<file path="src/rtl/uart_rx_frame.sv">
// uart_rx_frame
// Receives 7 consecutive UART characters (start, 8 data LSB first, optional
// parity, stop) and reassembles them into one 56-bit frame, character 0 in
// the most significant byte. Parity and stop errors are accumulated over the
// frame. A partial frame is dropped if the line stays quiet for too long.
//
// Ports
//   CLK       system clock
//   RST       asynchronous active-low reset
//   SData_Rx  serial line, idle high, asynchronous to CLK
//   clk_rate  bit period select: 16 << clk_rate CLK cycles
//   ParEN     1 = characters carry a parity bit
//   ParType   0 = even parity, 1 = odd parity
//   RX_DATA   last complete frame, held until the next one completes
//   RX_VLD    one-cycle strobe: RX_DATA / PAR_ERR / FRM_ERR updated
//   PAR_ERR   some character of the delivered frame had a parity mismatch
//   FRM_ERR   some character of the delivered frame had a low stop bit
//   TO_ERR    one-cycle strobe: a partial frame was discarded by timeout
//   BUSY      a frame is in progress
module uart_rx_frame #(
    parameter int TO_BITS = 16
) (
    input  logic        CLK,
    input  logic        RST,
    input  logic        SData_Rx,
    input  logic [1:0]  clk_rate,
    input  logic        ParEN,
    input  logic        ParType,
    output logic [55:0] RX_DATA,
    output logic        RX_VLD,
    output logic        PAR_ERR,
    output logic        FRM_ERR,
    output logic        TO_ERR,
    output logic        BUSY
);

    localparam int TO_W = $clog2(TO_BITS * 128 + 1);

    typedef enum logic [2:0] {
        ST_IDLE, ST_START, ST_DATA, ST_PAR, ST_STOP, ST_BRK, ST_GAP
    } state_t;

    // Parity check: true when data plus received parity bit match the selected sense.
    function automatic logic par_ok(input logic [7:0] d, input logic p, input logic odd);
        return ((^d) ^ p) == odd;
    endfunction

    state_t          state_r, state_nxt_s;
    logic            sync1_r, rxs_r;
    logic [7:0]      bit_cnt_r;
    logic [2:0]      bit_idx_r;
    logic [7:0]      shreg_r;
    logic [2:0]      char_cnt_r;
    logic [47:0]     asm_r;
    logic [1:0]      rate_r;
    logic            par_en_r, par_type_r;
    logic            par_e_r, frm_e_r;
    logic [TO_W-1:0] to_cnt_r;

    logic [7:0]      bit_cyc_s, half_s;
    logic [TO_W-1:0] to_lim_s;
    logic            last_s, to_hit_s, in_char_s, in_wait_s;
    logic            start_det_s, confirm_s, bit_rst_s, sample_s, par_chk_s;
    logic            char_done_s, bad_stop_s, deliver_s, timeout_s;

    // Per-character timing derived from the configuration latched at start detect.
    assign bit_cyc_s = 8'd16 << rate_r;
    assign half_s    = (bit_cyc_s >> 1) - 8'd1;
    assign last_s    = (bit_cnt_r == bit_cyc_s - 8'd1);
    assign to_lim_s  = TO_W'(TO_BITS) << (3'd4 + {1'b0, rate_r});
    assign to_hit_s  = (to_cnt_r == to_lim_s - TO_W'(1));
    assign in_char_s = (state_r == ST_START) || (state_r == ST_DATA) ||
                       (state_r == ST_PAR)   || (state_r == ST_STOP);
    assign in_wait_s = (state_r == ST_GAP) || (state_r == ST_BRK);

    // Two-flop synchronizer for the asynchronous serial line (idles high).
    always_ff @(posedge CLK or negedge RST) begin
        if (!RST) begin
            sync1_r <= 1'b1;
            rxs_r   <= 1'b1;
        end else begin
            sync1_r <= SData_Rx;
            rxs_r   <= sync1_r;
        end
    end

    // State register.
    always_ff @(posedge CLK or negedge RST) begin
        if (!RST) begin
            state_r <= ST_IDLE;
        end else begin
            state_r <= state_nxt_s;
        end
    end

    // Next-state logic and per-cycle control strobes for the datapath.
    always_comb begin
        state_nxt_s = state_r;
        start_det_s = 1'b0;
        confirm_s   = 1'b0;
        bit_rst_s   = 1'b0;
        sample_s    = 1'b0;
        par_chk_s   = 1'b0;
        char_done_s = 1'b0;
        bad_stop_s  = 1'b0;
        deliver_s   = 1'b0;
        timeout_s   = 1'b0;
        case (state_r)
            ST_IDLE: begin
                if (!rxs_r) begin
                    start_det_s = 1'b1;
                    state_nxt_s = ST_START;
                end else begin
                    state_nxt_s = ST_IDLE;
                end
            end
            ST_START: begin
                if (bit_cnt_r == half_s) begin
                    bit_rst_s = 1'b1;
                    if (rxs_r) begin
                        // Glitch: resume waiting without touching the character count.
                        state_nxt_s = (char_cnt_r == 3'd0) ? ST_IDLE : ST_GAP;
                    end else begin
                        confirm_s   = 1'b1;
                        state_nxt_s = ST_DATA;
                    end
                end else begin
                    state_nxt_s = ST_START;
                end
            end
            ST_DATA: begin
                if (last_s) begin
                    bit_rst_s = 1'b1;
                    sample_s  = 1'b1;
                    if (bit_idx_r == 3'd7) begin
                        state_nxt_s = par_en_r ? ST_PAR : ST_STOP;
                    end else begin
                        state_nxt_s = ST_DATA;
                    end
                end else begin
                    state_nxt_s = ST_DATA;
                end
            end
            ST_PAR: begin
                if (last_s) begin
                    bit_rst_s   = 1'b1;
                    par_chk_s   = 1'b1;
                    state_nxt_s = ST_STOP;
                end else begin
                    state_nxt_s = ST_PAR;
                end
            end
            ST_STOP: begin
                if (last_s) begin
                    bit_rst_s   = 1'b1;
                    char_done_s = 1'b1;
                    bad_stop_s  = !rxs_r;
                    deliver_s   = (char_cnt_r == 3'd6);
                    if (!rxs_r) begin
                        state_nxt_s = ST_BRK;
                    end else begin
                        state_nxt_s = (char_cnt_r == 3'd6) ? ST_IDLE : ST_GAP;
                    end
                end else begin
                    state_nxt_s = ST_STOP;
                end
            end
            ST_BRK: begin
                // After a delivered frame char_cnt is 0: just wait for the line to recover.
                if (rxs_r) begin
                    state_nxt_s = (char_cnt_r == 3'd0) ? ST_IDLE : ST_GAP;
                end else if ((char_cnt_r != 3'd0) && to_hit_s) begin
                    timeout_s   = 1'b1;
                    state_nxt_s = ST_IDLE;
                end else begin
                    state_nxt_s = ST_BRK;
                end
            end
            ST_GAP: begin
                if (!rxs_r) begin
                    start_det_s = 1'b1;
                    state_nxt_s = ST_START;
                end else if (to_hit_s) begin
                    timeout_s   = 1'b1;
                    state_nxt_s = ST_IDLE;
                end else begin
                    state_nxt_s = ST_GAP;
                end
            end
            default: begin
                state_nxt_s = ST_IDLE;
            end
        endcase
    end

    // Bit timing, timeout counter and per-character configuration capture.
    always_ff @(posedge CLK or negedge RST) begin
        if (!RST) begin
            bit_cnt_r  <= 8'd0;
            to_cnt_r   <= '0;
            rate_r     <= 2'd0;
            par_en_r   <= 1'b0;
            par_type_r <= 1'b0;
        end else begin
            if (in_char_s && !bit_rst_s) begin
                bit_cnt_r <= bit_cnt_r + 8'd1;
            end else begin
                bit_cnt_r <= 8'd0;
            end
            // The timeout keeps running across BRK -> GAP; any other state restarts it.
            if (in_wait_s) begin
                to_cnt_r <= to_cnt_r + TO_W'(1);
            end else begin
                to_cnt_r <= '0;
            end
            if (start_det_s) begin
                rate_r     <= clk_rate;
                par_en_r   <= ParEN;
                par_type_r <= ParType;
            end else begin
                rate_r     <= rate_r;
                par_en_r   <= par_en_r;
                par_type_r <= par_type_r;
            end
        end
    end

    // Character shifting, frame assembly, sticky error flags and outputs.
    always_ff @(posedge CLK or negedge RST) begin
        if (!RST) begin
            bit_idx_r  <= 3'd0;
            shreg_r    <= 8'd0;
            char_cnt_r <= 3'd0;
            asm_r      <= 48'd0;
            par_e_r    <= 1'b0;
            frm_e_r    <= 1'b0;
            RX_DATA    <= 56'd0;
            RX_VLD     <= 1'b0;
            PAR_ERR    <= 1'b0;
            FRM_ERR    <= 1'b0;
            TO_ERR     <= 1'b0;
            BUSY       <= 1'b0;
        end else begin
            RX_VLD <= deliver_s;
            TO_ERR <= timeout_s;

            if (confirm_s) begin
                bit_idx_r <= 3'd0;
            end else if (sample_s) begin
                bit_idx_r <= bit_idx_r + 3'd1;
            end else begin
                bit_idx_r <= bit_idx_r;
            end

            if (sample_s) begin
                shreg_r <= {rxs_r, shreg_r[7:1]};
            end else begin
                shreg_r <= shreg_r;
            end

            if (char_done_s) begin
                asm_r <= {asm_r[39:0], shreg_r};
            end else begin
                asm_r <= asm_r;
            end

            if (deliver_s || timeout_s) begin
                char_cnt_r <= 3'd0;
            end else if (char_done_s) begin
                char_cnt_r <= char_cnt_r + 3'd1;
            end else begin
                char_cnt_r <= char_cnt_r;
            end

            // Stop error of the 7th character is folded straight into FRM_ERR.
            if (deliver_s) begin
                RX_DATA <= {asm_r, shreg_r};
                PAR_ERR <= par_e_r;
                FRM_ERR <= frm_e_r | bad_stop_s;
            end else begin
                RX_DATA <= RX_DATA;
                PAR_ERR <= PAR_ERR;
                FRM_ERR <= FRM_ERR;
            end

            if (deliver_s || timeout_s) begin
                par_e_r <= 1'b0;
                frm_e_r <= 1'b0;
            end else begin
                par_e_r <= par_e_r | (par_chk_s && !par_ok(shreg_r, rxs_r, par_type_r));
                frm_e_r <= frm_e_r | (char_done_s && bad_stop_s);
            end

            // BUSY rises only on a confirmed start bit so line glitches stay invisible.
            if (deliver_s || timeout_s) begin
                BUSY <= 1'b0;
            end else if (confirm_s) begin
                BUSY <= 1'b1;
            end else begin
                BUSY <= BUSY;
            end
        end
    end

endmodule

</file>
<file path="config.mk">
export PLATFORM = ihp-sg13g2
export DESIGN_NAME = uart_rx_frame
export DESIGN_NICKNAME = d
export VERILOG_FILES = /design/src/rtl/uart_rx_frame.sv
export SDC_FILE = /design/constraint.sdc
export NUM_CORES = 1
export LEC_CHECK = 0
export ABC_AREA = 1
export BUFFER_PORTS_ARGS = -buffer_cell sg13g2_buf_2
export CAP_MARGIN = 40
export CORE_UTILIZATION = 62
export DETAILED_ROUTE_END_ITERATION = 10
export PLACE_DENSITY = 0.9
export SLEW_MARGIN = 40
export SYNTH_ARGS = -nofsm -noshare
export SYNTH_HDL_FRONTEND = slang
export SYNTH_SLANG_ARGS = --single-unit
</file>
<file path="constraint.sdc">
create_clock -name CLK -period 2.8 [get_ports CLK]
set_input_delay 0.28 -clock CLK [delete_from_list [all_inputs] [get_ports CLK]]
set_output_delay 0.28 -clock CLK [all_outputs]
set_load 0.01 [all_outputs]
</file>
==> results_dict.tcl, run 1 <==
set metrics [dict create \
    setup_viol 0 \
    clockRootBuffer "buf_8" \
    tritoncts "built" \
    cts_htree_levels 5 \
    placementRows 36 \
    routabilityCongestion 0.506 \
    drv_fanout 1 \
    ff2ff_path_depth 12 \
    grt_pass1_vias 5232 \
    synth_cells 676 \
    ys_seq_elements 154 \
    finalWorstSetupSlack_ns 0.755 \
    cp-end-kind "flip-flop" \
    layout_commonest_cell "dfrbpq_1" \
    track_usage 0.104 \
    cts_resized 0 \
    reg2reg_from "rate_r[1]$_DFFE_PN0P_" \
    core_area_um2 18900 \
    grt_max_degree 17 \
    ant_nets 0 \
    cp_max_fo 8 \
    syn_nets 683 \
    dr_wl_metal4_um 1450 \
    tightest_slew_ns 0.505 \
    io_pins 68 \
    reg2reg_to "asm_r[47]$_DFFE_PN0P_" \
    synth_warnings 1 \
    skew_ns 0.0129 \
    cts_setup_buffers 0 \
    syn_avg_cell_area_um2 17.9 \
    fill_cells 702 \
    critPathArrivalTime_ns 2.27 \
    start_util 0.637 \
    crit_required_ns 3.03 \
    grt_pass1_wl_um 36600 \
    rsz0062_at_grt "no" \
    dp_hpwl_um 15300 \
    endpoint "asm_r[47]$_DFFE_PN0P_" \
    setup_tns_ns 0 \
    ys_seq_area_frac 0.625 \
    wl_metal3_um 8790 \
    min_path_type "in -> reg" \
    nNetsFinal 831 \
    violations "fanout limit" \
    clkLatencyLatePin_ns 0.37 \
    max_slew_margin 0.799 \
    n_antenna_cell 0 \
    via_per_inst 6.42 \
    portBuffers 67 \
    firstDrtPassIters 4 \
    wl_per_cell_um 28.0 \
    hold_buffers 0 \
    finalWirelength_um 23200 \
    ff2ff_setup_slack_ns 0.75 \
    p_leak_nw 420 \
    clk_pin_slew_ns 0.03 \
    hold_viol 0 \
    fp.dieW_um 175 \
    ir_drop_uv 5720 \
    antenna_found_initial 0 \
    drc 0 \
    cp-start-kind "flip-flop" \
    min_period_ns 2.05 \
    grt-ovfl-total 0 \
    first_iter_violations 412 \
    ys_types 27 \
    cts_buffer_depth 3 \
    fin_crit_sh 0.730 \
    taps 0 \
    critical_path_class "reg -> reg" \
    drv_slew 0 \
    vias 5316 \
    place_ws_ns 0.883 \
    area_growth_pct 17.4 \
    dieArea_um2 30500 \
    wl_metal2_um 12900 \
    cts_made_buffers 49 \
    powerDensity_nw_per_um2 412 \
    status "finished, violations left" \
    fmax_mhz 489 \
    drive_above_1_share 0.158 \
    maxCapViolations 0 \
    hold_slack_ns 0.0276 \
    die_height_um 175 \
    highest_layer "Metal5" \
    final_cell_mix "dfrbpq_1, nor2_1, nand2_1, inv_1, buf_2" \
    syn-cell-area_um2 12100 \
    crit_start "rate_r[1]$_DFFE_PN0P_" \
    cts_num_sinks 154 \
]
-- area by class of cell --
cell class                      count  area (um2)  area share
Timing Repair Buffer              127        1050      0.0739
Multi-Input combinational cell    408        3590       0.253
Clock buffer                       49        1500       0.106
Clock inverter                      6        32.7     0.00230
Sequential cell                   154        7540       0.532
Inverter                           84         459      0.0324
-- layer usage --
metal,track usage,up-vias
Metal1,-,2585
Metal2,0.293,2500
Metal3,0.134,229
Metal4,0.00816,2
Metal5,0,-
-- where the power goes --
group | internal [mW] | switching (mW)
clock network | 1.70 | 0.760
logic | 0.0927 | 0.162
registers | 3.08 | 0.0443
total | 4.87 | 0.967
-- how the worst min path moves through the flow --
stage,from,end,slack [ns],cells past startpoint
global route,SData_Rx,sync1_r$_DFF_PN1_,0.03,2
floorplan,sync1_r$_DFF_PN1_,rxs_r$_DFF_PN1_,0.18,0
CTS,SData_Rx,sync1_r$_DFF_PN1_,0.01,2
finish,SData_Rx,sync1_r$_DFF_PN1_,0.03,2
detailed placement,sync1_r$_DFF_PN1_,rxs_r$_DFF_PN1_,0.20,0
global placement,sync1_r$_DFF_PN1_,rxs_r$_DFF_PN1_,0.18,0
-- Yosys cell counts --
cell        n  area share
buf_1       4      0.0024
xnor2_1    11       0.013
nor2b_1     4      0.0030
nand3b_1    4      0.0042
nand3_1     6      0.0045
dfrbpq_1  154        0.62
nand2b_1    6      0.0045
nor2_1    101       0.061
inv_2       1     0.00060
mux2_1     10       0.015
nor2b_2     1      0.0011
buf_8      12       0.023
buf_4       8      0.0096
and2_1      3      0.0023
nor4_1      1     0.00090
nand4_1     3      0.0027
buf_2       6      0.0045
nand2_2     4      0.0036
xor2_1      4      0.0048
a22oi_1     2      0.0018
nor3_2      2      0.0027
nor3_1     26       0.020
nor2_2      5      0.0045
nand2_1    91       0.055
a21oi_1    58       0.044
o21ai_1    66       0.050
inv_1      83       0.037
-- stage by stage --
| stage | total power, mW | util | area [um2] | cells |
|---|---|---|---|---|
| finish | 5.83 | 0.748 | 14200 | 828 |
| global route | 5.97 | 0.748 | 14200 | 828 |
| CTS | 5.83 | 0.748 | 14200 | 828 |
| detailed placement | 3.39 | 0.667 | 12600 | 773 |
| global placement | 3.36 | 0.667 | 12600 | 773 |
| floorplan | 3.30 | - | 12100 | 676 |
-- flip-flops by register name (all words and copies together) (netlist names), 2 cells and up --
name        cells
char_cnt_r      3
asm_r          48
bit_cnt_r       8
state_r         3
RX_DATA        56
shreg_r         8
rate_r          2
to_cnt_r       12
bit_idx_r       3
-- critical path: stages, from the launching register on --
cell and delay (ns):
dfrbpq_1 0.24, nor2_1 0.16, nor2_1 0.10, o21ai_1 0.15, nor2_2 0.13, nand2_2 0.06
buf_1 0.18, buf_1 0.21, buf_1 0.18, buf_1 0.17, buf_1 0.18, nand2_1 0.09
o21ai_1 0.05
-- cells by family (layout without fill, tap and decap cells) --
logic type                after synthesis  in the layout  share of synthesized area
AOI/OAI and AO/OA                     126            126                     0.0950
and+or+nand+nor                       257            257                      0.169
DFF                                   154            154                      0.625
muxes                                  10             10                     0.0150
xor gates and xnor gates               15             15                     0.0180
buffers and inverters                 114            266                     0.0780
Power figures use the tool's default switching activity.
==> run 2: changes to the inputs <==
Settings changed: CORE_UTILIZATION 62 to 52, PLACE_DENSITY 0.9 to 0.8.
Clock period 2.8 ns to 1.8 ns, I/O delays scaled along.
==> run 2 against run 1 <==
Effect of this change:
- combinational power grew 55%
- first-iteration DRC count down 17%
- largest power group unchanged
- largest cell class unchanged
- highest routed layer unchanged
- wire length is 11% lower
- sequential power up 55%
- critical path type unchanged
- non-clock buffer count increased by 18
- the flow still finishes with violations (fanout limit)
- flip-flop and latch count did not move
- worst setup slack lost 0.64 ns
- utilization fell by 11 points
- final cell count up 2.2%
- clock power up 53%
- critical endpoint is now RX_DATA[35]$_DFFE_PN0P_
==> results_dict.tcl, run 2 (synthesized netlist as in run 1, its figures left out) <==
set metrics [dict create \
    dieArea_um2 35100 \
    ir_drop_uv 9350 \
    tightest_slew_ns 0.462 \
    seq_power_share 0.538 \
    portBuffers 67 \
    hold_depth 2 \
    n_antenna_cell 0 \
    cts_buffer_depth 3 \
    hold_end "par_type_r$_DFFE_PN0P_" \
    clkPwrFrac 0.418 \
    power.total_mw 9.02 \
    min_period_ns 1.68 \
    hold_slack_ns 0.0194 \
    fmax_mhz 594 \
    area_growth_pct 19.1 \
    cell_internal_pwr_mw 7.57 \
    ant_nets 0 \
    cp-end-kind "flip-flop" \
    start_util 0.540 \
    vias 5077 \
    fp.dieW_um 187 \
    first_iter_violations 344 \
    io_pins 68 \
    hold_viol 0 \
    track_usage 0.0797 \
    drc 0 \
    ff2ff_setup_slack_ns 0.12 \
    skew_ns 0.00549 \
    swShare 0.160 \
    reg2reg_to "RX_DATA[35]$_DFFE_PN0P_" \
    core_area_um2 22400 \
    fin_util 0.643 \
    antenna_found_initial 0 \
    combPwrFrac 0.044 \
    rsz0062_at_grt "no" \
    clockRootBuffer "buf_8" \
    firstDrtPassIters 4 \
    maxCapViolations 0 \
    max_stage_delay_ns 0.24 \
    cts_made_buffers 49 \
    crit_slowest_cell "dfrbpq_1" \
    cp-start-kind "flip-flop" \
    grt-ovfl-total 0 \
    drv_slew 0 \
    regMostFlops "RX_DATA" \
    clk_pin_slew_ns 0.03 \
    routabilityCongestion 0.518 \
    die_height_um 187 \
    status "finished, violations left" \
    largestRegisters "RX_DATA x56, asm_r x48, to_cnt_r x12" \
    drv_fanout 1 \
    cts_htree_levels 5 \
    power_switching_mw 1.45 \
    placementRows 39 \
    setup_tns_ns 0 \
    setup_viol 0 \
    fin_crit_sh 0.935 \
    max_slew_margin 0.816 \
    violations "fanout limit" \
    grt_max_degree 17 \
    clkLatencyLatePin_ns 0.37 \
    wl_per_cell_um 24.3 \
    cts_num_sinks 154 \
    critPathArrivalTime_ns 1.92 \
    tritoncts "built" \
    finalWirelength_um 20500 \
    drive_above_1_share 0.158 \
    taps 0 \
    min_from "ParType" \
    critical_path_class "reg -> reg" \
    largest_reg_flops 56 \
    powerDensity_nw_per_um2 627 \
    nNetsFinal 849 \
    ff2ff_path_depth 12 \
    crit_chain "nand2_1 > inv_1 > nor2_1 > o21ai_1 > nor2_2 > nand2_2 > nor2_2 > buf_8 > buf_1 > buf_1 > nor2_1 > a21oi_1" \
    grt_pass1_wl_um 33400 \
    crit_required_ns 2.04 \
    p_leak_nw 609 \
    grt_pass1_vias 5095 \
    min_path_type "in -> reg" \
    via_per_inst 6.00 \
    dp_hpwl_um 15200 \
    layout_commonest_cell "dfrbpq_1" \
    cp_max_fo 8 \
    final_cell_mix "dfrbpq_1, nor2_1, nand2_1, inv_1, buf_1" \
    reg2reg_from "rate_r[1]$_DFFE_PN0P_" \
]
## run 2: cell count changes in the layout (fill, tap and decap cells not counted), sizes merged
cell and change:
dlygate4sd3 +3, buf +15
## run 2: critical path: cells and delay by family (launching register included)
| kind | cells | cell delay [ns] |
|---|---|---|
| DFF | 1 | 0.24 |
| buffers and inverters | 4 | 0.41 |
| and+or+nand+nor | 6 | 0.71 |
| AOI/OAI and AO/OA | 2 | 0.18 |
## run 2: through the flow
stage / setup slack [ns] / cells / instance area [um2]
floorplan: 0.584 / 676 / 12100
global placement: 0.263 / 783 / 12800
detailed placement: 0.119 / 783 / 12800
CTS: 0.0913 / 841 / 14300
global route: 0.00375 / 846 / 14400
finish: 0.116 / 846 / 14400
## run 2: how the worst max path moves through the flow
stage / end / cells past startpoint / startpoint / slack [ns]
after floorplan: RX_DATA[48]$_DFFE_PN0P_ / 10 / bit_cnt_r[0]$_DFF_PN0_ / 0.58
after global placement: RX_DATA[35]$_DFFE_PN0P_ / 13 / bit_cnt_r[0]$_DFF_PN0_ / 0.26
after detailed placement: RX_DATA[38]$_DFFE_PN0P_ / 11 / rate_r[1]$_DFFE_PN0P_ / 0.12
after CTS: RX_DATA[35]$_DFFE_PN0P_ / 11 / rate_r[1]$_DFFE_PN0P_ / 0.09
after global routing: char_cnt_r[1]$_DFFE_PN0P_ / 10 / rate_r[1]$_DFFE_PN0P_ / 0.004
final: RX_DATA[35]$_DFFE_PN0P_ / 12 / rate_r[1]$_DFFE_PN0P_ / 0.12
## run 2: power by group through the flow
stage          Clock, mW  Combinational [mW]  Sequential, mW
2_1_floorplan          0               0.277            4.86
3_3_place_gp           0               0.359            4.88
3_5_place_dp           0               0.377            4.89
4_1_cts             3.81               0.391            4.85
5_1_grt             3.97               0.443            4.86
6_report            3.77               0.394            4.85
## run 2: timing repair
action | 4_1_cts | 5_1_grt
setup buffers | 0 | 5
hold buffers | 3 | 0
endpoints found under the hold margin | 3 | 0
gates resized for setup | 0 | 1
endpoints found under the setup margin | 0 | 24
## run 2: cell type report
class | count | area, um2
clock buffers | 49 | 1500
clock inverters | 6 | 32.7
fillers | 1033 | 7980
inverters | 84 | 459
multi-input cells | 408 | 3590
flip-flops and latches | 154 | 7540
repair buffers | 145 | 1250
## run 2: per-layer routing
| metal | vias up | global-route usage | routed length, um | share of wire |
|---|---|---|---|---|
| Metal5 | - | 0 | 11 | 0.00054 |
| Metal4 | 2 | 0.00251 | 726 | 0.035 |
| Metal3 | 140 | 0.111 | 8250 | 0.40 |
| Metal2 | 2307 | 0.217 | 11500 | 0.56 |
| Metal1 | 2628 | - | - | - |
==> run 3: changes to the inputs <==
Settings changed: CORE_UTILIZATION 52 to 54, CTS_BUF_LIST set to sg13g2_buf_8, PLACE_DENSITY 0.8 to 0.83.
==> run 3 against run 2 <==
Effect of this change:
- sequential power about the same
- final cell count decreased by 0.95%
- wire length decreased by 3.6%
- utilization decreased by 0.58 points
- fmax increased by 3.2%
- first-iteration DRC count decreased by 27%
- the flow still finishes with violations (fanout limit)
- via count decreased by 1.9%
- non-clock buffer count decreased by 8
- global-route usage increased by 0.19 points
- die area decreased by 3.0%
- worst setup slack improved by 0.053 ns
==> results_dict.tcl, run 3 (synthesized netlist as in run 1, its figures left out) <==
set metrics [dict create \
    clockRootBuffer "buf_8" \
    wl_metal3_um 7930 \
    layout_commonest_cell "dfrbpq_1" \
    final_area_um2 14000 \
    cts_buffer_depth 3 \
    setup_viol 0 \
    dp_hpwl_um 14900 \
    final-instance-count-excl-fill 838 \
    drive_above_1_share 0.172 \
    tritoncts "built" \
    n_antenna_cell 0 \
    die_height_um 185 \
    vias 4978 \
    clk_pin_slew_ns 0.03 \
    first_iter_violations 250 \
    hold_viol 0 \
    cts_setup_buffers 0 \
    dr_wl_metal4_um 569 \
    critical_path_class "reg -> reg" \
    max_stage_delay_ns 0.25 \
    routabilityCongestion 0.508 \
    largest_reg_flops 56 \
    skew_ns 0.0104 \
    wl_per_cell_um 23.6 \
    cts_htree_levels 5 \
    finalWirelength_um 19800 \
    rsz0062_at_grt "yes" \
    fill_cells 1023 \
    max_slew_margin 0.803 \
    core_area_um2 21900 \
    grt_max_degree 17 \
    cp-start-kind "flip-flop" \
    io_pins 68 \
    portBuffers 67 \
    fmax_mhz 613 \
    min_period_ns 1.63 \
    drc 0 \
    tightest_slew_ns 0.495 \
    crit_slowest_cell "dfrbpq_1" \
    cts_made_buffers 49 \
    min_path_type "in -> reg" \
    crit_buf_inv 5 \
    crit_required_ns 1.97 \
    drv_slew 0 \
    critPathArrivalTime_ns 1.80 \
    violations "fanout limit" \
    status "finished, violations left" \
    p_leak_nw 596 \
    place_inst 782 \
    fp.dieW_um 185 \
    track_usage 0.0816 \
    grt-ovfl-total 0 \
    ant_nets 0 \
    cts_num_sinks 154 \
    final_cell_mix "dfrbpq_1, nor2_1, nand2_1, inv_1, buf_2" \
    via_per_inst 5.94 \
    placementRows 39 \
    power.total_mw 8.25 \
    ir_drop_uv 6170 \
    area_growth_pct 15.8 \
    crit_chain "nand2_1 > inv_1 > nor2_1 > o21ai_1 > nor2_2 > nand2_2 > buf_1 > buf_2 > buf_1 > buf_2 > nand2_1 > o21ai_1" \
    fin_crit_sh 0.906 \
    fin_util 0.637 \
    start_util 0.550 \
    grt_pass1_vias 5196 \
    firstDrtPassIters 4 \
    powerDensity_nw_per_um2 590 \
    taps 0 \
    clkLatencyLatePin_ns 0.30 \
    antenna_found_initial 0 \
    place_area_um2 12800 \
    dieArea_um2 34000 \
    crit_family "buffers and inverters" \
    cp_max_fo 7 \
    wl_metal2_um 11300 \
    maxCapViolations 0 \
    nNetsFinal 841 \
    cp-end-kind "flip-flop" \
    drv_fanout 1 \
    regMostFlops "RX_DATA" \
    grt_pass1_wl_um 32800 \
    largestRegisters "RX_DATA x56, asm_r x48, to_cnt_r x12" \
]
## run 3: worst register-to-register path, delay by kind of cell, from the launching register on
kind,cells,stage delay [ns]
buffers and inverters,5,0.62
flip-flops,1,0.25
AND/OR/NAND/NOR,5,0.41
AO/OA/AOI/OAI,2,0.22
## run 3: where the power goes
| part | internal, mW | switching (mW) |
|---|---|---|
| logic | 0.150 | 0.239 |
| clock network | 2.00 | 1.02 |
| registers | 4.79 | 0.0625 |
| total | 6.93 | 1.32 |
## run 3: final timing paths
kind / cells past startpoint / start / slack [ns] / endpoint
hold reg to reg: 0 / sync1_r$_DFF_PN1_ / 0.20 / rxs_r$_DFF_PN1_
max in group asynchronous: 4 / RST / 1.07 / RX_DATA[36]$_DFFE_PN0P_
hold / removal: 3 / clk_rate[0] / 0.07 / rate_r[0]$_DFFE_PN0P_
setup reg to reg: 12 / rate_r[1]$_DFFE_PN0P_ / 0.17 / asm_r[5]$_DFFE_PN0P_
setup / recovery: 12 / rate_r[1]$_DFFE_PN0P_ / 0.17 / asm_r[5]$_DFFE_PN0P_
min in group asynchronous: 1 / RST / 0.15 / par_en_r$_DFFE_PN0P_
## run 3: what timing repair did
| item | CTS | global route |
|---|---|---|
| resized for setup | 0 | 3 |
| endpoints found under the hold margin | 1 | 0 |
| hold buffers | 1 | 0 |
| setup endpoints to repair | 0 | 4 |
## run 3: layout make-up
type	count	area, um2	area share
inverter	84	459	0.0328
timing repair buffer	137	1200	0.0859
multi-input combinational	408	3590	0.256
clock inverter	6	32.7	0.00234
clock buffer	49	1160	0.0827
sequential	154	7540	0.540
## run 3: metal layers
layer   vias to the layer above  track usage  part of all wire
Metal1                     2598            -                 -
Metal2                     2269        0.221              0.57
Metal3                      111        0.116              0.40
Metal4                        0      0.00119             0.029
Metal5                        -            0                 0
## run 3: per-stage QoR
| step | setup WS [ns] | setup TNS, ns | hold WS, ns |
|---|---|---|---|
| floorplan | 0.584 | 0 | 0.184 |
| global route | -0.00262 | -0.00262 | 0.0514 |
| CTS | 0.0952 | 0 | 0.0475 |
| global placement | 0.265 | 0 | 0.197 |
| detailed placement | 0.135 | 0 | 0.194 |
| finish | 0.169 | 0 | 0.0696 |
